--- src/rtl/ob_pkg.sv ---
// Shared order-book types: command opcodes, uid and the packed command record.
// OB_CN_N sets the entry count of the conditional table that feeds the issue arbiter.
package ob_pkg;

   typedef enum logic [1:0] {
      OP_NOP,
      OP_BUY,
      OP_SELL,
      OP_CXL
   } opcode_t;

   typedef logic [7:0] uid_t;

   typedef struct packed {
      opcode_t     op;
      uid_t        uid;
      logic [15:0] qty;
   } cmd_t;

   localparam int unsigned OB_CN_N = 4;

endpackage

--- src/rtl/ob_cn_rr_arb.sv ---
// Round-robin one-hot picker: first set cand bit at or above ptr, wrapping N-1 -> 0.
module ob_cn_rr_arb #(
   parameter int N = 4
) (
   input  logic [N-1:0]         cand,
   input  logic [$clog2(N)-1:0] ptr,
   output logic [N-1:0]         grant,
   output logic [$clog2(N)-1:0] gidx,
   output logic                 any
);

   localparam int          PW = $clog2(N);
   localparam int unsigned NU = N;

   logic [PW-1:0] idx;

   always_comb begin
      grant = '0;
      gidx  = '0;
      any   = 1'b0;
      idx   = '0;
      for (int unsigned off = 0; off < NU; off++) begin
         idx = PW'((32'(ptr) + off) % NU);
         if (!any && cand[idx]) begin
            grant[idx] = 1'b1;
            gidx       = idx;
            any        = 1'b1;
         end
      end
   end

endmodule

--- src/rtl/ob_cn_issue_arb.sv ---
// Issue arbiter: picks one matured conditional entry round-robin into a single-deep
// issue register that refills back-to-back on accept or on a cancel of the held command.
module ob_cn_issue_arb
   import ob_pkg::*;
#(
   parameter int N = 4
) (
   input  logic                 clk,
   input  logic                 rst,
   input  logic [N-1:0]         mtr_vld,
   input  cmd_t [N-1:0]         mtr_cmd,
   output logic [N-1:0]         dl_vld,
   output logic                 iss_vld,
   output cmd_t                 iss_cmd,
   input  logic                 iss_accept,
   input  logic                 cancel,
   input  uid_t                 cancel_uid,
   output logic                 cancel_hit,
   output logic                 busy_r
);

   localparam int PW = $clog2(N);

   typedef enum logic {
      ST_EMPTY,
      ST_FULL
   } state_t;

   state_t        state_r, state_nx;
   cmd_t          cmd_r, cmd_nx;
   logic [PW-1:0] ptr_r, ptr_nx;

   logic [N-1:0]  cand;
   logic [N-1:0]  grant;
   logic [PW-1:0] gidx;
   logic          any;
   logic          grant_en;

   // An entry whose own uid is being cancelled this cycle must not be picked.
   always_comb begin
      cand = '0;
      for (int unsigned i = 0; i < N; i++) begin
         cand[i] = mtr_vld[i] & ~(cancel & (mtr_cmd[i].uid == cancel_uid));
      end
   end

   ob_cn_rr_arb #(.N(N)) u_rr (
      .cand  (cand),
      .ptr   (ptr_r),
      .grant (grant),
      .gidx  (gidx),
      .any   (any)
   );

   always_comb begin
      cancel_hit = rst & cancel & (state_r == ST_FULL) &
                   (cmd_r.uid == cancel_uid) & ~iss_accept;
      grant_en   = rst & any &
                   ((state_r == ST_EMPTY) | iss_accept | cancel_hit);
      dl_vld     = grant_en ? grant : '0;

      state_nx = state_r;
      cmd_nx   = cmd_r;
      ptr_nx   = ptr_r;
      if (grant_en) begin
         state_nx = ST_FULL;
         cmd_nx   = mtr_cmd[gidx];
         ptr_nx   = (gidx == PW'(N - 1)) ? '0 : gidx + 1'b1;
      end else if ((state_r == ST_FULL) && (iss_accept || cancel_hit)) begin
         state_nx = ST_EMPTY;
      end
   end

   always_ff @(posedge clk) begin
      if (!rst) begin
         state_r <= ST_EMPTY;
         cmd_r   <= '0;
         ptr_r   <= '0;
      end else begin
         state_r <= state_nx;
         cmd_r   <= cmd_nx;
         ptr_r   <= ptr_nx;
      end
   end

   assign iss_vld = (state_r == ST_FULL);
   assign busy_r  = (state_r == ST_FULL);
   assign iss_cmd = cmd_r;

endmodule

--- config.mk ---
export PLATFORM = ihp-sg13g2
export DESIGN_NAME = ob_cn_issue_arb
export DESIGN_NICKNAME = d
export VERILOG_FILES = /design/src/rtl/ob_pkg.sv /design/src/rtl/ob_cn_rr_arb.sv /design/src/rtl/ob_cn_issue_arb.sv
export SDC_FILE = /design/constraint.sdc
export NUM_CORES = 1
export LEC_CHECK = 0
export CAP_MARGIN = 20
export CORE_ASPECT_RATIO = 0.5
export CORE_MARGIN = 20
export CORE_UTILIZATION = 35
export CTS_BUF_LIST = sg13g2_buf_4
export DETAILED_ROUTE_END_ITERATION = 8
export DONT_BUFFER_PORTS = 1
export GPL_TIMING_DRIVEN = 0
export MAX_ROUTING_LAYER = Metal4
export PLACE_DENSITY_LB_ADDON = 0.05
export SKIP_CTS_REPAIR_TIMING = 1
export SKIP_LAST_GASP = 1
export SLEW_MARGIN = 20
export SYNTH_ARGS = -nofsm -noshare
export SYNTH_HDL_FRONTEND = slang
export SYNTH_SLANG_ARGS = --single-unit
--- constraint.sdc ---
create_clock -name clk -period 1.8 [get_ports clk]
set_input_delay 0.18 -clock clk [delete_from_list [all_inputs] [get_ports clk]]
set_output_delay 0.18 -clock clk [all_outputs]
set_load 0.01 [all_outputs]
--- ihp-sg13g2_excerpts/config.mk ---
# Excerpt of ihp-sg13g2/config.mk
# A value set with ?= is a default, which the design's own settings replace.
export DONT_USE_CELLS += \
sg13g2_lgcp_1 \
sg13g2_sighold \
sg13g2_slgcp_1 \
sg13g2_dfrbp_2
export CORE_MARGIN ?= 17.5
export PLACE_DENSITY ?= 0.65
export MIN_ROUTING_LAYER    ?= Metal2
export MAX_ROUTING_LAYER    ?= Metal5
--- ihp-sg13g2_excerpts/tech.lef ---
# Excerpt of ihp-sg13g2/lef/sg13g2_tech.lef
LAYER Metal1
  TYPE ROUTING ;
  DIRECTION HORIZONTAL ;
  PITCH 0.42 ;
  WIDTH 0.16 ;
END Metal1
LAYER Metal2
  TYPE ROUTING ;
  DIRECTION VERTICAL ;
  PITCH 0.48 ;
  WIDTH 0.20 ;
END Metal2
LAYER Metal3
  TYPE ROUTING ;
  DIRECTION HORIZONTAL ;
  PITCH 0.42 ;
  WIDTH 0.20 ;
END Metal3
LAYER Metal4
  TYPE ROUTING ;
  DIRECTION VERTICAL ;
  PITCH 0.48 ;
  WIDTH 0.20 ;
END Metal4
LAYER Metal5
  TYPE ROUTING ;
  DIRECTION HORIZONTAL ;
  PITCH 0.42 ;
  WIDTH 0.20 ;
END Metal5
# Excerpt of ihp-sg13g2/lef/sg13g2_stdcell.lef
SITE CoreSite
  CLASS CORE ;
  SIZE 0.48 BY 3.78 ;
END CoreSite
--- ihp-sg13g2_excerpts/setRC.tcl ---
# Excerpt of ihp-sg13g2/setRC.tcl
# kohm/um and pF/um, for estimates until the routed wires are extracted.
set_layer_rc -layer Metal2 -resistance 2.53519E-03 -capacitance 1.69121E-04
set_layer_rc -layer Metal3 -resistance 1.54329E-03 -capacitance 1.82832E-04
set_layer_rc -layer Metal4 -resistance 6.31424E-04 -capacitance 1.66454E-04
set_layer_rc -layer Metal5 -resistance 6.84051E-04 -capacitance 8.57431E-05
set_wire_rc -signal -resistance 2.07259E-03 -capacitance 1.73072E-04
set_wire_rc -clock -resistance 2.48603E-03 -capacitance 1.44812E-04
--- ihp-sg13g2_excerpts/cells.lib ---
/* Excerpt of the cell library that the flow read, with its values unchanged. Cells: for some kinds
   of gate, the type with the most total area after synthesis of the first run. It also covers part
   of the worst setup path after synthesis of the first run. Some of that path's arcs have their
   delay table, with only the index points near the path's slews and loads. Of an arc's conditions,
   only those that set its delay on the path are kept. The other tables are samples, cut to their
   first index points. Other cells, attributes and tables are omitted. */
/* ihp-sg13g2/lib/sg13g2_stdcell_typ_1p20V_25C.lib */
library (sg13g2_stdcell_typ_1p20V_25C) {
  delay_model : table_lookup;
  capacitive_load_unit (1,pf);
  leakage_power_unit : "1pW";
  time_unit : "1ns";
  voltage_unit : "1V";
  input_threshold_pct_fall : 50;
  input_threshold_pct_rise : 50;
  nom_temperature : 25;
  nom_voltage : 1.2;
  output_threshold_pct_fall : 50;
  output_threshold_pct_rise : 50;
  slew_lower_threshold_pct_fall : 20;
  slew_lower_threshold_pct_rise : 20;
  slew_upper_threshold_pct_fall : 80;
  slew_upper_threshold_pct_rise : 80;
  operating_conditions (sg13g2_stdcell_typ_1p20V_25C) {
    process : 1;
    temperature : 25;
    voltage : 1.2;
  }
  lu_table_template (TIMING_DELAY_7x7ds1) {
    variable_1 : input_net_transition;
    variable_2 : total_output_net_capacitance;
  }
  power_lut_template (passive_POWER_7x1ds1) {
    variable_1 : input_transition_time;
  }
  cell (sg13g2_a22oi_1) {
    area : 10.8486;
    pin (Y) {
      direction : "output";
      function : "!((A1*A2)+(B1*B2))";
      timing () {
        related_pin : "B2";
        timing_sense : negative_unate;
        timing_type : combinational;
        when : "(A1 * !A2)";
        cell_rise (TIMING_DELAY_7x7ds1) {
          index_1 ("0.0186, 0.0966");
          index_2 ("0.001, 0.0234");
          values ( \
            "0.0488768, 0.181292", \
            "0.0767183, 0.216653" \
          );
        }
      }
    }
    pin (A1) {
      direction : "input";
      capacitance : 0.00310361;
    }
    pin (A2) {
      direction : "input";
      capacitance : 0.00309569;
    }
    pin (B1) {
      direction : "input";
      capacitance : 0.00303787;
    }
    pin (B2) {
      direction : "input";
      capacitance : 0.00301539;
    }
  }
  cell (sg13g2_and2_1) {
    area : 9.072;
    cell_leakage_power : 137.61;
    pin (X) {
      direction : "output";
      function : "(A*B)";
    }
    pin (A) {
      direction : "input";
      capacitance : 0.00254256;
    }
    pin (B) {
      direction : "input";
      capacitance : 0.00253612;
    }
  }
  cell (sg13g2_and4_2) {
    area : 16.3296;
    pin (X) {
      direction : "output";
      function : "(A*B*C*D)";
      timing () {
        related_pin : "C";
        timing_sense : positive_unate;
        timing_type : combinational;
        cell_rise (TIMING_DELAY_7x7ds1) {
          index_1 ("0.0186, 0.0966");
          index_2 ("0.001, 0.0468");
          values ( \
            "0.164102, 0.26281", \
            "0.193103, 0.292539" \
          );
        }
      }
    }
    pin (A) {
      direction : "input";
      capacitance : 0.00237367;
    }
    pin (B) {
      direction : "input";
      capacitance : 0.00249258;
    }
    pin (C) {
      direction : "input";
      capacitance : 0.00249039;
    }
    pin (D) {
      direction : "input";
      capacitance : 0.0024971;
    }
  }
  cell (sg13g2_buf_16) {
    area : 45.36;
    pin (X) {
      direction : "output";
      function : "A";
      timing () {
        related_pin : "A";
        timing_sense : positive_unate;
        timing_type : combinational;
        cell_rise (TIMING_DELAY_7x7ds1) {
          index_1 ("0.0186, 0.0966, 0.174");
          index_2 ("0.001, 0.3744");
          values ( \
            "0.0559696, 0.129942", \
            "0.09361, 0.168776", \
            "0.118026, 0.195208" \
          );
        }
      }
    }
    pin (A) {
      direction : "input";
      capacitance : 0.0170499;
    }
  }
  cell (sg13g2_dfrbpq_1) {
    area : 48.9888;
    cell_leakage_power : 510.516;
    pin (Q) {
      direction : "output";
      function : "IQ";
    }
    pin (CLK) {
      direction : "input";
      capacitance : 0.00276968;
      internal_power () {
        rise_power (passive_POWER_7x1ds1) {
          index_1 ("0.0186, 0.0966, 0.174");
          values ( \
            "0.0110468, 0.0106605, 0.0106869" \
          );
        }
      }
    }
    pin (D) {
      direction : "input";
      capacitance : 0.00141962;
    }
    pin (RESET_B) {
      direction : "input";
      capacitance : 0.00508666;
    }
    ff (IQ,IQN) {
      clear : "RESET_B'";
      clocked_on : "CLK";
      next_state : "D";
    }
  }
  cell (sg13g2_mux4_1) {
    area : 38.1024;
    cell_leakage_power : 464.975;
    pin (X) {
      direction : "output";
      function : "(A0*(!S0*!S1))+(A1*(S0*!S1))+(A2*(!S0*S1))+(A3*(S0*S1))";
      timing () {
        related_pin : "S0";
        timing_sense : negative_unate;
        timing_type : combinational;
        when : "(A2 * !A3 * S1)";
        cell_fall (TIMING_DELAY_7x7ds1) {
          index_1 ("0.0186, 0.0966");
          index_2 ("0.001, 0.0234");
          values ( \
            "0.194835, 0.275779", \
            "0.234428, 0.315231" \
          );
        }
      }
    }
    pin (A0) {
      direction : "input";
      capacitance : 0.0027824;
    }
    pin (A1) {
      direction : "input";
      capacitance : 0.00275974;
    }
    pin (A2) {
      direction : "input";
      capacitance : 0.00278105;
    }
    pin (A3) {
      direction : "input";
      capacitance : 0.00284281;
    }
    pin (S0) {
      direction : "input";
      capacitance : 0.00824878;
    }
    pin (S1) {
      direction : "input";
      capacitance : 0.00501805;
    }
  }
  cell (sg13g2_nor2b_1) {
    area : 9.072;
    pin (Y) {
      direction : "output";
      function : "!(A+!B_N)";
      timing () {
        related_pin : "A";
        timing_sense : negative_unate;
        timing_type : combinational;
        cell_fall (TIMING_DELAY_7x7ds1) {
          index_1 ("0.0186, 0.0966, 0.174");
          index_2 ("0.001, 0.0234");
          values ( \
            "0.0218649, 0.0737125", \
            "0.0430792, 0.119788", \
            "0.0544813, 0.15415" \
          );
        }
      }
    }
    pin (A) {
      direction : "input";
      capacitance : 0.00292348;
    }
    pin (B_N) {
      direction : "input";
      capacitance : 0.00226593;
    }
  }
  cell (sg13g2_nor4_1) {
    area : 10.8864;
    pin (Y) {
      direction : "output";
      function : "!(A+B+C+D)";
      timing () {
        related_pin : "A";
        timing_sense : negative_unate;
        timing_type : combinational;
        cell_rise (TIMING_DELAY_7x7ds1) {
          index_1 ("0.0186, 0.0966");
          index_2 ("0.001, 0.0234");
          values ( \
            "0.11587, 0.382602", \
            "0.141161, 0.408673" \
          );
        }
      }
    }
    pin (A) {
      direction : "input";
      capacitance : 0.00298675;
    }
    pin (B) {
      direction : "input";
      capacitance : 0.003003;
    }
    pin (C) {
      direction : "input";
      capacitance : 0.00297233;
    }
    pin (D) {
      direction : "input";
      capacitance : 0.00283259;
    }
  }
  cell (sg13g2_xor2_1) {
    area : 14.5152;
    cell_leakage_power : 184.817;
    pin (X) {
      direction : "output";
      function : "(A^B)";
      timing () {
        related_pin : "A";
        timing_sense : positive_unate;
        timing_type : combinational;
        when : "!B";
        cell_fall (TIMING_DELAY_7x7ds1) {
          index_1 ("0.0186, 0.0966");
          index_2 ("0.001, 0.0234");
          values ( \
            "0.0876569, 0.14919", \
            "0.116582, 0.179129" \
          );
        }
      }
    }
    pin (A) {
      direction : "input";
      capacitance : 0.00574527;
    }
    pin (B) {
      direction : "input";
      capacitance : 0.00513561;
    }
  }
}
## Yosys cells after proc, flatten, opt, wreduce, memory -nomap -nowiden

Index checks and enable logic that the tools add are counted.

| storage, ports and cells | value |
|---|---|
| register bits | 29 |
| output and inout port bits | 33 |

| operators by class | value |
|---|---|
| $add $sub $neg | 4 |
| magnitude comparators | 9 |
| equality and inequality tests | 6 |
| muxes and demuxes | 34 |
| bitwise logic cells | 25 |
| reduce and logical (&&, ||, !) cells | 13 |

Operator list:

| operator | number |
|---|---|
| $bmux 26 s2 | 1 |
| $eq 8x8->1 | 5 |
| $mux 26 | 1 |
| $mux 4 | 5 |
| $lt 2x3->1 const B | 5 |
| $and 1x1->1 | 14 |
| $mux 1 | 14 |
| $or 4x4->4 | 3 |
| $mux 2 | 5 |
| $bmux 1 s2 | 4 |
| $demux 1 s2 | 4 |
| $ge 2x1->1 const B | 4 |
| $logic_and 1x1->1 | 8 |
| $not 1->1 | 6 |
| $add 2x1->2 const B | 2 |
| $add 2x2->2 const B | 2 |
| $logic_not 1->1 | 3 |
| $eq 2x2->1 const B | 1 |
| $or 1x1->1 | 2 |
| $reduce_bool 2->1 | 1 |
| $logic_or 1x1->1 | 1 |

## Depth between registers and ports, before layout

Gate-level depths: netlist of the first run.

| depth | value |
|---|---|
| depth in word-level cells | 19 |
| gate-level depth with buffers | 10 |

## Cells and area by module

A second synthesis of the first run with hierarchy kept.

| unflattened totals | value |
|---|---|
| cell total of the unflattened synthesis | 273 |
| area, all modules | 4,701.1 um^2 |

By module, submodules not included:

| module | instances | cells an instance | area an instance (um^2) | seq. area each (um^2) |
|---|---|---|---|---|
| ob_cn_issue_arb | 1 | 242 | 4,398.1 | 1,420.7 |
| ob_cn_rr_arb | 1 | 31 | 303.0 | 0.0 |

## Worst setup path before layout of the first run

OpenSTA, ideal clock, no wires.

| timing | value |
|---|---|
| kind | input -> register |
| start point | in cancel_uid[2] |
| end point | reg cmd_r (netlist bit iss_cmd[10]) |
| arrival | 1.458 ns |
| slack | 0.221 ns |
| stages on the path | 10 |
| buffers on the path | 2 |
| path through | xor2_1 > nor4_1 > and4_1 > nor2b_1 > a22oi_1 > and4_2 > buf_16 > buf_16 > mux4_1 > mux2_1 |

| on the way | value |
|---|---|
| word-level cells in the longest chain between the ends | 18 |
| elaborated cells between the ends (all ways) | 46 |
| classes of those cells | eq/ne (5); mux (18); bitwise (17); reduce/logical (6) |

RTL lines:

| element | RTL line | RTL |
|---|---|---|
| start: declaration | ob_cn_issue_arb.sv:17 | `input uid_t cancel_uid,` |
| $eq 8x8->1 | ob_cn_issue_arb.sv:43 | `cand[i] = mtr_vld[i] & ~(cancel & (mtr_cmd[i].uid == cancel_uid));` |
| $and 1x1->1 | ob_cn_issue_arb.sv:43 |  |
| $not 1->1 | ob_cn_issue_arb.sv:43 |  |
| $and 1x1->1 | ob_cn_issue_arb.sv:43 |  |
| $bmux 1 s2 | ob_cn_rr_arb.sv:24 | `if (!any && cand[idx]) begin` |
| $mux 1 (implied by the code) | ob_cn_rr_arb.sv:24 |  |
| $mux 1 | ob_cn_rr_arb.sv:24 |  |
| $logic_not 1->1 | ob_cn_rr_arb.sv:24 |  |
| [... 2 more ...] | n/a |  |
| $logic_not 1->1 | ob_cn_rr_arb.sv:24 |  |
| $logic_and 1x1->1 | ob_cn_rr_arb.sv:24 |  |
| $mux 1 | ob_cn_rr_arb.sv:24 |  |
| $logic_not 1->1 | ob_cn_rr_arb.sv:24 |  |
| $logic_and 1x1->1 | ob_cn_rr_arb.sv:24 |  |
| $mux 2 or $mux 1 (tied branches) | ob_cn_rr_arb.sv:24 |  |
| $bmux 26 s2 or $and 1x1->1 (tied branches) | ob_cn_issue_arb.sv:67, ob_cn_issue_arb.sv:58 |  |
| $mux 26 (implied by the code) or $and 1x1->1 (tied branches) | ob_cn_issue_arb.sv:67, ob_cn_issue_arb.sv:58 |  |
| end signal: assignment | ob_cn_issue_arb.sv:81 | `cmd_r <= cmd_nx;` |
| end: declaration | ob_cn_issue_arb.sv:30 | `cmd_t cmd_r, cmd_nx;` |

Parallel ways exist; a longest one is shown, timed or not. The select of a mux whose other input is x is not followed.
A chain may end at the register's enable or synchronous reset.

## Worst setup path after layout of the first run

| timing | value |
|---|---|
| start point | in cancel_uid[5] |
| end point | out dl_vld[3] |

| on the way | value |
|---|---|
| word-level cells in the longest chain between the ends | 19 |
| elaborated cells between the ends (all ways) | 48 |
| classes of those cells | eq/ne (5); mux (17); bitwise (20); reduce/logical (6) |

RTL lines:

| element | RTL line | RTL |
|---|---|---|
| $eq 8x8->1 | ob_cn_issue_arb.sv:43 |  |
| $and 1x1->1 | ob_cn_issue_arb.sv:43 |  |
| $not 1->1 | ob_cn_issue_arb.sv:43 |  |
| $and 1x1->1 | ob_cn_issue_arb.sv:43 |  |
| $bmux 1 s2 | ob_cn_rr_arb.sv:24 |  |
| $mux 1 (implied by the code) | ob_cn_rr_arb.sv:24 |  |
| $mux 1 | ob_cn_rr_arb.sv:24 |  |
| $logic_not 1->1 | ob_cn_rr_arb.sv:24 |  |
| [... 2 more ...] | n/a |  |
| $logic_not 1->1 | ob_cn_rr_arb.sv:24 |  |
| $logic_and 1x1->1 | ob_cn_rr_arb.sv:24 |  |
| $mux 1 | ob_cn_rr_arb.sv:24 |  |
| $logic_not 1->1 | ob_cn_rr_arb.sv:24 |  |
| $logic_and 1x1->1 | ob_cn_rr_arb.sv:24 |  |
| $mux 1 | ob_cn_rr_arb.sv:24 |  |
| $and 1x1->1 (2 in a row) | ob_cn_issue_arb.sv:58 | `grant_en = rst & any &` |
| $mux 4 * | ob_cn_issue_arb.sv:60 | `dl_vld = grant_en ? grant : '0;` |
| end: declaration | ob_cn_issue_arb.sv:12 | `output logic [N-1:0] dl_vld,` |

Mark *: on every way between the ends. The rest lies on a longest branch, timed or not. The select of a mux whose other input is x is not followed.

## The excerpt's cells in the synthesized netlist of the first run

Instances and area:

| cell type | number | total area (um^2) |
|---|---|---|
| dfrbpq_1 | 29 | 1,420.7 |
| mux4_1 | 26 | 990.7 |
| xor2_1 | 26 | 377.4 |
| and2_1 | 29 | 263.1 |
| buf_16 | 3 | 136.1 |
| nor4_1 | 5 | 54.4 |
| a22oi_1 | 2 | 21.7 |
| nor2b_1 | 2 | 18.1 |
| and4_2 | 1 | 16.3 |
| types not in the excerpt (21) | 100 | 1,290.0 |
| total | 223 | 4,588.5 |

## Cell delays on the worst setup path before layout of the first run

OpenSTA, ideal clock, no wires.

| start of the path | value |
|---|---|
| kind | input -> register |
| input arrival | 0.1800 ns |

Arcs:

| cell type | timing arc | transitions | input transition (ns) | output load (pF) | cell delay (ns) |
|---|---|---|---|---|---|
| xor2_1 | A->X | fall->fall | 0.0000 | 0.0030 | 0.0863 |
| nor4_1 | A->Y | fall->rise | 0.0369 | 0.0026 | 0.1403 |
| and4_1 | D->X | rise->rise | 0.1074 | 0.0053 | 0.1864 |
| nor2b_1 | A->Y | rise->fall | 0.0477 | 0.0147 | 0.0672 |
| a22oi_1 | B2->Y | fall->rise | 0.0580 | 0.0025 | 0.0723 |
| and4_2 | C->X | rise->rise | 0.0646 | 0.0173 | 0.2166 |
| buf_16 | A->X | rise->rise | 0.0701 | 0.1133 | 0.1033 |
| buf_16 | A->X | rise->rise | 0.0437 | 0.0983 | 0.0874 |
| mux4_1 | S0->X | rise->fall | 0.0391 | 0.0027 | 0.2115 |
| mux2_1 | A0->X | fall->fall | 0.0377 | 0.0014 | 0.1064 |

| at the end point | value |
|---|---|
| arrival | 1.4577 ns |
| required time | 1.6783 ns |
| slack | 0.2206 ns |

==> results of run 1 <==
## worst max path at each step
stage | endpoint | slack [ps] | depth (start not counted)
after floorplan | iss_cmd[10] | 220 | 10
after global routing | dl_vld[3] | -150 | 13
after detailed placement | iss_cmd[17] | -910 | 12
after global placement | dl_vld[0] | -160 | 9
after CTS | dl_vld[3] | -690 | 11
final | dl_vld[3] | -50 | 13
## per-stage QoR
step | util, % | instance area (um2) | hold WS [ps] | TNS, ps
floorplan | - | 4790 | 306 | 0
global placement | 39.2 | 4790 | 343 | -616
detailed placement | 39.9 | 4880 | 347 | -18030
CTS | 41.1 | 5030 | 128 | -13170
global route | 44.1 | 5390 | 123 | -489
finish | 44.1 | 5390 | 132 | -45.1
## cells in the final DEF, fill, tap and decap left out, types with 3 or more instances in the layout
master	instances
tiehi	29
a21oi_1	5
nand2b_1	3
mux2_1	26
nor3_1	3
buf_4	14
buf_1	16
dfrbpq_1	23
and2_1	28
xnor2_1	14
dfrbpq_2	6
xor2_1	26
buf_16	6
nand2_1	4
nor4_2	4
inv_1	6
mux4_1	26
nand4_1	4
o21ai_1	8
buf_2	3
nand3_1	7
buf_8	7
## cell type report
class	instances	area [um2]
tie	29	210
inverter	4	34.5
clock inverter	3	16.3
buffer	13	319
fill	733	6840
timing repair buffer	24	334
multi-input combinational	176	2910
sequential	29	1430
clock buffer	9	131
## worst max-delay path: cells and delay by family
family	cells	cell delay, ps
xor gates and xnor gates	1	110
buffers and inverters	6	610
and+or+nand+nor	6	760
## registers in the layout, indices dropped and copies added (netlist names)
name     cells
busy_r       1
ptr_r        2
iss_cmd     26
## logic make-up after synthesis
logic type      after synthesis
compound gates               17
xor+xnor                     40
simple gates                 67
mux                          52
other cells                   1
flops                        29
buf+inv                      17
## per-layer routing
layer	vias to the layer above	wire length (um)	track usage, %	part of all wire, %
Metal5	-	0	-	0
Metal2	858	6270	15.3	49
Metal4	0	78	0	0.61
Metal3	16	6520	12.8	51
Metal1	971	-	-	-
## power by group through the flow
stage          clock [uW]  combinational [uW]  sequential, uW
6_report              376                 605            1080
5_1_grt               416                 647            1100
4_1_cts               388                 564            1080
3_5_place_dp            0                 559            1090
3_3_place_gp            0                 526            1090
2_1_floorplan           0                 465            1060
==> impl_results.md, run 1 <==
* Vias per inst at between 6 and 7
* Drt total wl at 12900 um
* Hold Path Origin: rst
* Final setup viols at 1
* Final Max Slew Viols at 0
* Reg2reg end: iss_cmd[25]
* Worst hold path class: in2reg
* Largest family of logic cells by synthesized area: multiplexers
* Clock skew at 9.05 ps
* Initial Util at 37.5%
* Placed cells at 263
* Worst-Skew Late Latency at 240 ps
* Top post-synthesis cells by area: dfrbpq_1 31%, mux4_1 22%, mux2_1 10%
* Critical Path RT at 1620 ps
* Complex-gate fraction of the synthesized area at 3.68%
* Period utilisation layout at 103%
* Total track usage at 9.77%
* Die area at 24400 um2
* Die X at about 200 um
* GP Congestion at 0.756
* Status: finished with violations
* Nature of the critical path endpoint: output port
* CP peak stage delay at around 210 ps
* Remaining DRCs at 0
* Synth top area share at 31.0%
* Origin of the worst setup path: cancel_uid[5]
* Tapcell count at 0
* Number of port buffers at 0
* Share of layout cells above drive strength 1 at between 10% and 20%
* Leak Pwr at 0.463 uW
* Yosys cell types at 30
* Final Instance Count excl. Fillers at ~290
* Leading area contributor after synthesis: dfrbpq_1
* Min Tclk post-route at 1850 ps
* DP HPWL at 10800 um
* Sequential power share at 52.5%
* Mux cell area share after synthesis at between 30% and 40%
* Internal at approximately 1600 uW
* RSZ-0062 raised after global routing: yes
* Global-route wire length before repair at approximately 18000 um
* CP Class: in2out
* Die Height at 121 um
* Post-synthesis simple-gate area fraction at between 10% and 20%
* Total core area at 12200 um2
* Syn. warnings at 1
* Critical Path Most Common Cell: buf_16
* CP arrival at 1670 ps
* FF-to-FF Start: iss_cmd[22]
* CTS root buffer: buf_4
* MaxCap Viol Count at 0
* Drt pass-1 iters at 4
* CTS H-tree depth at 3
* Rows at 20
* R2R cell count at 12
* DP Worst Slack at -914 ps
* PwrDens at 383 nW/um2
* Worst setup margin at -45.1 ps
* CTS sink cnt at 29
* Max IR drop VDD at 4200 uV
* Pins over their fanout limit at 0
* Clock network power share at between 10% and 20%
* Avg Cell Area, Syn at 20.6 um2
* CTS Buf Count at 9
* Nets at between 400 and 500
* Tightest Pin Transition at roughly 230 ps
* Vias at 1845
* Fin. Hold Viols at 0
* Commonest cells in the netlist: 29 x and2_1, 29 x dfrbpq_1, 26 x mux2_1, 26 x mux4_1, 26 x xor2_1
* Startpoint Class: input port
* Switching part of the total at 23.1%
* Hold path depth at 2
* Critical path peak fanout at 8
* Vias in the first global route at 2106
* Clk slew on worst S/H paths at 40 ps
* N_diodes at 0
* CTS tree: built
* CTS Buffer Depth at 2
* Initial antenna violation count at 0
* Xor/xnor share of the synthesized area at approximately 13%
* Worst path slowest cell: and4_2
* DRT iter0 DRCs at 72
* Hold Path End: busy_r
* Combinational share of power at 29.3%
* Cells along the critical path: xor2_1 -> nor3_1 -> nand4_1 -> buf_2 -> buf_1 -> and2_1 -> nand3_1 -> and4_2 -> buf_16 -> buf_8 -> buf_16 -> buf_4 -> and3_1
* Rel. slew slack at 90.8%
* Psw at 476 uW
* Avg WL per Cell at about 45 um
* ANT nets after route at 0
* Largest net degree at the start of global routing at 9
* IO Count at ~150
* Sequential cell area fraction in the yosys report at between 30% and 40%
* Top FF cell, synth: dfrbpq_1
* Internal reg-to-reg setup slack at 120 ps
* Failing checks: setup timing
* Power Total at around 2100 uW
* Cells after Synth at 223
* Synthesized flop and latch total at 29
* Max Freq at between 500 and 600 MHz
* Area Overhead vs Synth at 17.5%
* Overflow left after global routing at 0
* Synthesized cell area at ~4600 um2
Power figures use the tool's default switching activity.
==> run 2, diff against run 1 <==
--- a/config.mk
+++ b/config.mk
@@ -9,7 +9,7 @@
 export CORE_ASPECT_RATIO = 0.5
 export CORE_MARGIN = 20
 export CORE_UTILIZATION = 35
-export CTS_BUF_LIST = sg13g2_buf_4
+export CTS_BUF_LIST = sg13g2_buf_4 sg13g2_buf_8
 export DETAILED_ROUTE_END_ITERATION = 8
 export DONT_BUFFER_PORTS = 1
 export GPL_TIMING_DRIVEN = 0
==> run 2 against run 1 <==
Net effect:
- the run now ends clean
- cell count did not move
- final area rose by 2.1%
- core utilization rose by 0.92 points
- sequential share of layout area fell by 0.54 points
==> impl_results.md, run 2 (synthesized netlist as in run 1, its figures left out) <==
* Status: finished clean
* R2R cell count at 11 (-1)
* Initial Util at 37.5% (unchanged)
* MaxCap Viol Count at 0 (unchanged)
* Power Total at 2290 uW (+11%)
* CP peak stage delay at 210 ps (about the same)
* Placed cells at 263 (unchanged)
* Rel. slew slack at 90.1% (-0.71 points)
* RSZ-0062 raised after global routing: yes
* Global-route wire length before repair at 17500 um (about the same)
* Hold WS at 194 ps (+61.9 ps)
* Commonest cells after routing, fill and taps aside: 29 x tiehi, 28 x and2_1, 26 x xor2_1, 26 x mux4_1, 26 x mux2_1
* Rows at 20 (unchanged)
* Fillcell total at 724 (-1.2%)
* PwrDens at 416 nW/um2 (+8.6%)
* Pins over their fanout limit at 0 (unchanged)
* Share of layout cells above drive strength 1 at 17.4% (+0.70 points)
* Tapcell count at 0 (unchanged)
* IO Count at 153 (unchanged)
* DRT iter0 DRCs at 71 (-1.4%)
* Max IR drop VDD at 6660 uV (+59%)
* Clk slew on worst S/H paths at 30 ps (about the same)
* CTS tree: built
* Setup_tns at 0 ps (+45.1 ps)
* Tightest Pin Transition at 248 ps (+17.9 ps)
* CP arrival at 1590 ps (-80 ps)
* Hold Path End: busy_r
* Critical path peak fanout at 8 (unchanged)
* Leak Pwr at 0.460 uW (-0.60%)
* Psw at 504 uW (+5.9%)
* Clock network power share at 25.6% (+7.4 points)
* Die area at 24400 um2 (unchanged)
* Commonest non-fill, non-tap cell in the layout: tiehi
* Overflow left after global routing at 0 (unchanged)
* Critical path's top delay family: simple AND/OR/NAND/NOR gates
* Nature of the critical path endpoint: output port
* CP Class: in2out
* Final setup viols at 0 (-1)
* Die X at 202 um (unchanged)
* Uppermost layer routed: Metal4
* Number of port buffers at 0 (unchanged)
* Metal4 wire length at 85 um (+9.0%)
* Max Freq at 564 MHz (+4.1%)
* Critical Path RT at 1620 ps (about the same)
* Area Overhead vs Synth at 19.9%
* Worst-Skew Late Latency at 170 ps (-70 ps)
* Hold path depth at 2 (unchanged)
* ANT nets after route at 0 (unchanged)
* Largest net degree at the start of global routing at 9 (unchanged)
* Period utilisation layout at 98.5% (-4.0 points)
* Total core area at 12200 um2 (unchanged)
* Drt total wl at 12900 um (+0.54%)
* Nets at 406 (unchanged)
* Total track usage at 9.75% (-0.011 points)
* CTS Buf Count at 9 (unchanged)
* Min Tclk post-route at 1770 ps (-72.3 ps)
* N_diodes at 0 (unchanged)
* Startpoint Class: input port
* Vias at 1855 (+0.54%)
* Internal reg-to-reg setup slack at 130 ps (about the same)
* Hold Path Origin: rst
* Worst hold path class: in2reg
* Combinational share of power at 27.0% (-2.3 points)
* Final Max Slew Viols at 0 (unchanged)
* Drt pass-1 iters at 4 (unchanged)
* Cells along the critical path: xor2_1 -> nor4_2 -> nand4_1 -> buf_2 -> buf_1 -> and2_1 -> nand2_1 -> and4_2 -> buf_16 -> buf_8 -> buf_16 -> buf_8 -> and3_1
* FF-to-FF Start: iss_cmd[22]
* CTS sink cnt at 29 (unchanged)
* Internal at 1780 uW (+12%)
* Worst path slowest cell: and4_2
* Fin. Hold Viols at 0 (unchanged)
* Remaining DRCs at 0 (unchanged)
* Vias in the first global route at 2104 (-0.095%)
* Final Instance Count excl. Fillers at 287 (unchanged)
* CTS root buffer: buf_8
* Routed Metal2 length at 6290 um (+0.22%)
* Die Height at 121 um (unchanged)
* Reg2reg end: iss_cmd[24]
* CTS Buffer Depth at 2 (unchanged)
* DP HPWL at 10800 um (unchanged)
* Largest register FFs at 26 (unchanged)
* Clock skew at 3.16 ps (-5.89 ps)
* Avg WL per Cell at 45.1 um (+0.54%)
* Switching part of the total at 22.0% (-1.0 points)
* GP Congestion at 0.756 (unchanged)
* CTS H-tree depth at 3 (unchanged)
* WL Metal3 at 6560 um (+0.72%)
* Sequential power share at 47.4% (-5.1 points)
* Initial antenna violation count at 0 (unchanged)
* Vias per inst at 6.46 (+0.54%)
* Crit path buffers/inverters at 6 (unchanged)
* Final core occ at 45.0% (+0.92 points)
run 2: layer usage:
layer | vias to the layer above | track usage (%)
Metal1 | 972 | -
Metal2 | 870 | 15.3
Metal3 | 13 | 12.8
Metal4 | 0 | 0
Metal5 | - | -
run 2: worst max path at each step:
stage	startpoint	end	slack [ps]	cells after the start
finish	cancel_uid[1]	dl_vld[3]	30	13
global route	mtr_cmd[46]	dl_vld[3]	-80	11
CTS	cancel_uid[4]	iss_cmd[15]	-720	12
detailed placement	cancel_uid[4]	iss_cmd[17]	-910	12
global placement	iss_cmd[23]	dl_vld[0]	-160	9
floorplan	cancel_uid[2]	iss_cmd[10]	220	10
run 2: power groups by stage:
stage	registers, uW	clock network [uW]	logic, uW
finish	1080	585	617
global route	1100	629	661
CTS	1090	604	564
detailed placement	1090	0	559
global placement	1090	0	526
floorplan	1060	0	465
run 2: layout make-up:
type                    instances  area [um2]  area share [%]
flip-flops and latches         29        1430            26.0
tie cells                      29         210            3.82
multi-input cells             176        2920            53.1
repair buffers                 24         354            6.43
clock buffers                   9         212            3.86
inverters                       4        34.5           0.626
plain buffers                  13         319            5.80
clock inverters                 3        16.3           0.297
run 2: through the flow:
step / cell area (um2) / setup slack (ps)
after detailed placement: 4880 / -914
after CTS: 5110 / -723
final: 5500 / 27.2
after global placement: 4790 / -164
after floorplan: 4790 / 221
after global routing: 5500 / -76.4
==> run 3, diff against run 2 <==
--- a/config.mk
+++ b/config.mk
@@ -6,10 +6,10 @@
 export NUM_CORES = 1
 export LEC_CHECK = 0
 export CAP_MARGIN = 20
-export CORE_ASPECT_RATIO = 0.5
 export CORE_MARGIN = 20
 export CORE_UTILIZATION = 35
 export CTS_BUF_LIST = sg13g2_buf_4 sg13g2_buf_8
+export CTS_CLUSTER_SIZE = 8
 export DETAILED_ROUTE_END_ITERATION = 8
 export DONT_BUFFER_PORTS = 1
 export GPL_TIMING_DRIVEN = 0
==> constraint.sdc (replaced) <==
create_clock -name clk -period 2.2 [get_ports clk]
set_input_delay 0.22 -clock clk [delete_from_list [all_inputs] [get_ports clk]]
set_output_delay 0.22 -clock clk [all_outputs]
set_load 0.01 [all_outputs]
==> run 3 against run 2 <==
Net effect:
- clock power decreased by 48%
- routed wire length decreased by 6.9%
- first-iteration DRC count decreased by 45%
- global-route usage decreased by 0.29 points
- flip-flop and latch count unchanged
- combinational power decreased by 27%
- critical path type is now reg2out
==> impl_results.md, run 3 (synthesized netlist as in run 1, its figures left out) <==
* Pins over their fanout limit at 0 (unchanged)
* Leak Pwr at 0.486 uW (+5.5%)
* Worst hold path class: in2reg
* Die area at 23900 um2 (-2.3%)
* Drt total wl at 12000 um (-6.9%)
* Largest register FFs at 26 (unchanged)
* Critical Path RT at 1980 ps (+360 ps)
* CTS tree: built
* ANT nets after route at 0 (unchanged)
* Nature of the critical path endpoint: output port
* Fillcell total at 780 (+7.7%)
* Critical path peak fanout at 8 (unchanged)
* Tightest Pin Transition at 265 ps (+16.8 ps)
* Tapcell count at 0 (unchanged)
* Max Freq at 478 MHz
* CP Class: reg2out
* Internal reg-to-reg setup slack at 310 ps (+180 ps)
* Initial antenna violation count at 0 (unchanged)
* GR Util Metal4 at 0% (unchanged)
* Total core area at 12500 um2 (+2.4%)
* CTS root buffer: buf_4
* Commonest cells after routing, fill and taps aside: 29 x and2_1, 29 x tiehi, 26 x xor2_1, 26 x mux4_1, 26 x mux2_1
* Min Tclk post-route at 2090 ps
* Startpoint Class: flop
* Worst path slowest cell: nor4_2
* Hold WS at 167 ps (-26.4 ps)
* Crit path buffers/inverters at 5 (-1)
* MaxCap Viol Count at 0 (unchanged)
* Avg WL per Cell at 42.8 um (-5.0%)
* CTS Buf Count at 9 (unchanged)
* Fin. Hold Viols at 0 (unchanged)
* Multi-input gate area at 2890 um2 (-1.2%)
* DP Worst Slack at -609 ps (+304 ps)
* Number of port buffers at 0 (unchanged)
* Share of layout cells above drive strength 1 at 13.5% (-3.9 points)
* Max IR drop VDD at 3360 uV (-50%)
* GP Congestion at 0.727 (-3.9%)
* Drt pass-1 iters at 4 (unchanged)
* RSZ-0062 raised after global routing: yes
* CP peak stage delay at 260 ps (+50 ps)
* Critical path's top delay family: simple AND/OR/NAND/NOR gates
* N_diodes at 0 (unchanged)
* Remaining DRCs at 0 (unchanged)
* Nets at 400 (-1.5%)
* Vias per inst at 6.26 (-3.2%)
* Die X at 155 um (-23%)
* PwrDens at 319 nW/um2 (-23%)
* Clk slew on worst S/H paths at 50 ps (+20 ps)
* Final setup viols at 0 (unchanged)
* CTS sink cnt at 29 (unchanged)
* Global-route layer with the greatest usage: Metal2
* CTS H-tree depth at 3 (unchanged)
* Status: finished clean
* Rel. slew slack at 89.4% (-0.67 points)
* Worst-Skew Late Latency at 230 ps (+60 ps)
* Final Max Slew Viols at 0 (unchanged)
* Rows at 29 (+45%)
* Area Overhead vs Synth at 12.4%
* Period utilisation layout at 95.1%
* Largest net degree at the start of global routing at 9 (unchanged)
* Critical Path Most Common Cell: buf_4
* Setup_tns at 0 ps (unchanged)
* IO Count at 153 (unchanged)
* Initial Util at 36.6% (-0.88 points)
* Worst setup margin at 108 ps (+80.6 ps)
* Register Area at 1430 um2 (-0.25%)
* Vias at 1758 (-5.2%)
* Total track usage at 9.46% (-0.29 points)
* Clock skew at 10.0 ps (+6.88 ps)
* DRT iter0 DRCs at 39 (-45%)
* Overflow left after global routing at 0 (unchanged)
* DP HPWL at 10200 um (-5.8%)
* Metal2 Use GR at 16.5% (+1.2 points)
* CTS Buffer Depth at 2 (unchanged)
* Cells along the critical path: xnor2_1 -> nand3_1 -> nor4_2 -> nand2b_1 -> and3_1 -> buf_2 -> inv_4 -> buf_4 -> buf_8 -> buf_4 -> nor3_2
* Grt Metal3 use at 11.3% (-1.5 points)
* Global-route wire length before repair at 16800 um (-4.1%)
* CP arrival at 1870 ps (+280 ps)
* Vias in the first global route at 1993 (-5.3%)
* Die Height at 155 um (+28%)
[run 3: cell types whose count changed in the layout (fill, tap and decap cells not counted), sizes merged]
cell  change
buf       -6
[run 3: worst paths after layout]
kind	startpoint	to	depth (start not counted)
max reg2reg	iss_cmd[19]	iss_cmd[14]	11
min reg2reg	ptr_r[0]	ptr_r[0]	2
max	iss_cmd[19]	dl_vld[0]	11
min	rst	busy_r	2
[run 3: area by class of cell]
cell class / instances / share of cell area (%)
multi-input combinational: 176 / 56.1
clock inverter: 3 / 0.317
inverter: 4 / 0.528
clock buffer: 9 / 2.53
tie: 29 / 4.08
timing repair buffer: 18 / 3.31
buffer: 13 / 5.49
sequential: 29 / 27.7
[run 3: worst register-to-register path, stage delays in order (launching register included)]
cell	delay [ps]
dfrbpq_1	240
xnor2_1	120
nand3_1	150
nor4_2	260
nand2b_1	140
and3_1	120
buf_2	120
inv_4	50
buf_4	120
buf_8	90
buf_1	180
mux2_1	170
[run 3: per-stage QoR]
step	power (uW)	cell area (um2)	utilization [%]	instances
6_report	1640	5160	41.2	281
5_1_grt	1720	5160	41.2	281
4_1_cts	1660	5030	40.1	275
3_5_place_dp	1340	4880	39.0	263
3_3_place_gp	1330	4790	38.3	251
2_1_floorplan	1250	4790	-	251
[run 3: metal layers]
metal   wire length (um)  vias to the layer above
Metal4                46                        0
Metal3              5510                        9
Metal2              6480                      790
Metal5                 0                        -
Metal1                 -                      959
[run 3: report_power, final]
group	internal (uW)	total, uW	switching [uW]
clock	154	305	151
sequential	820	884	63.8
combinational	296	453	157
total	1270	1640	372
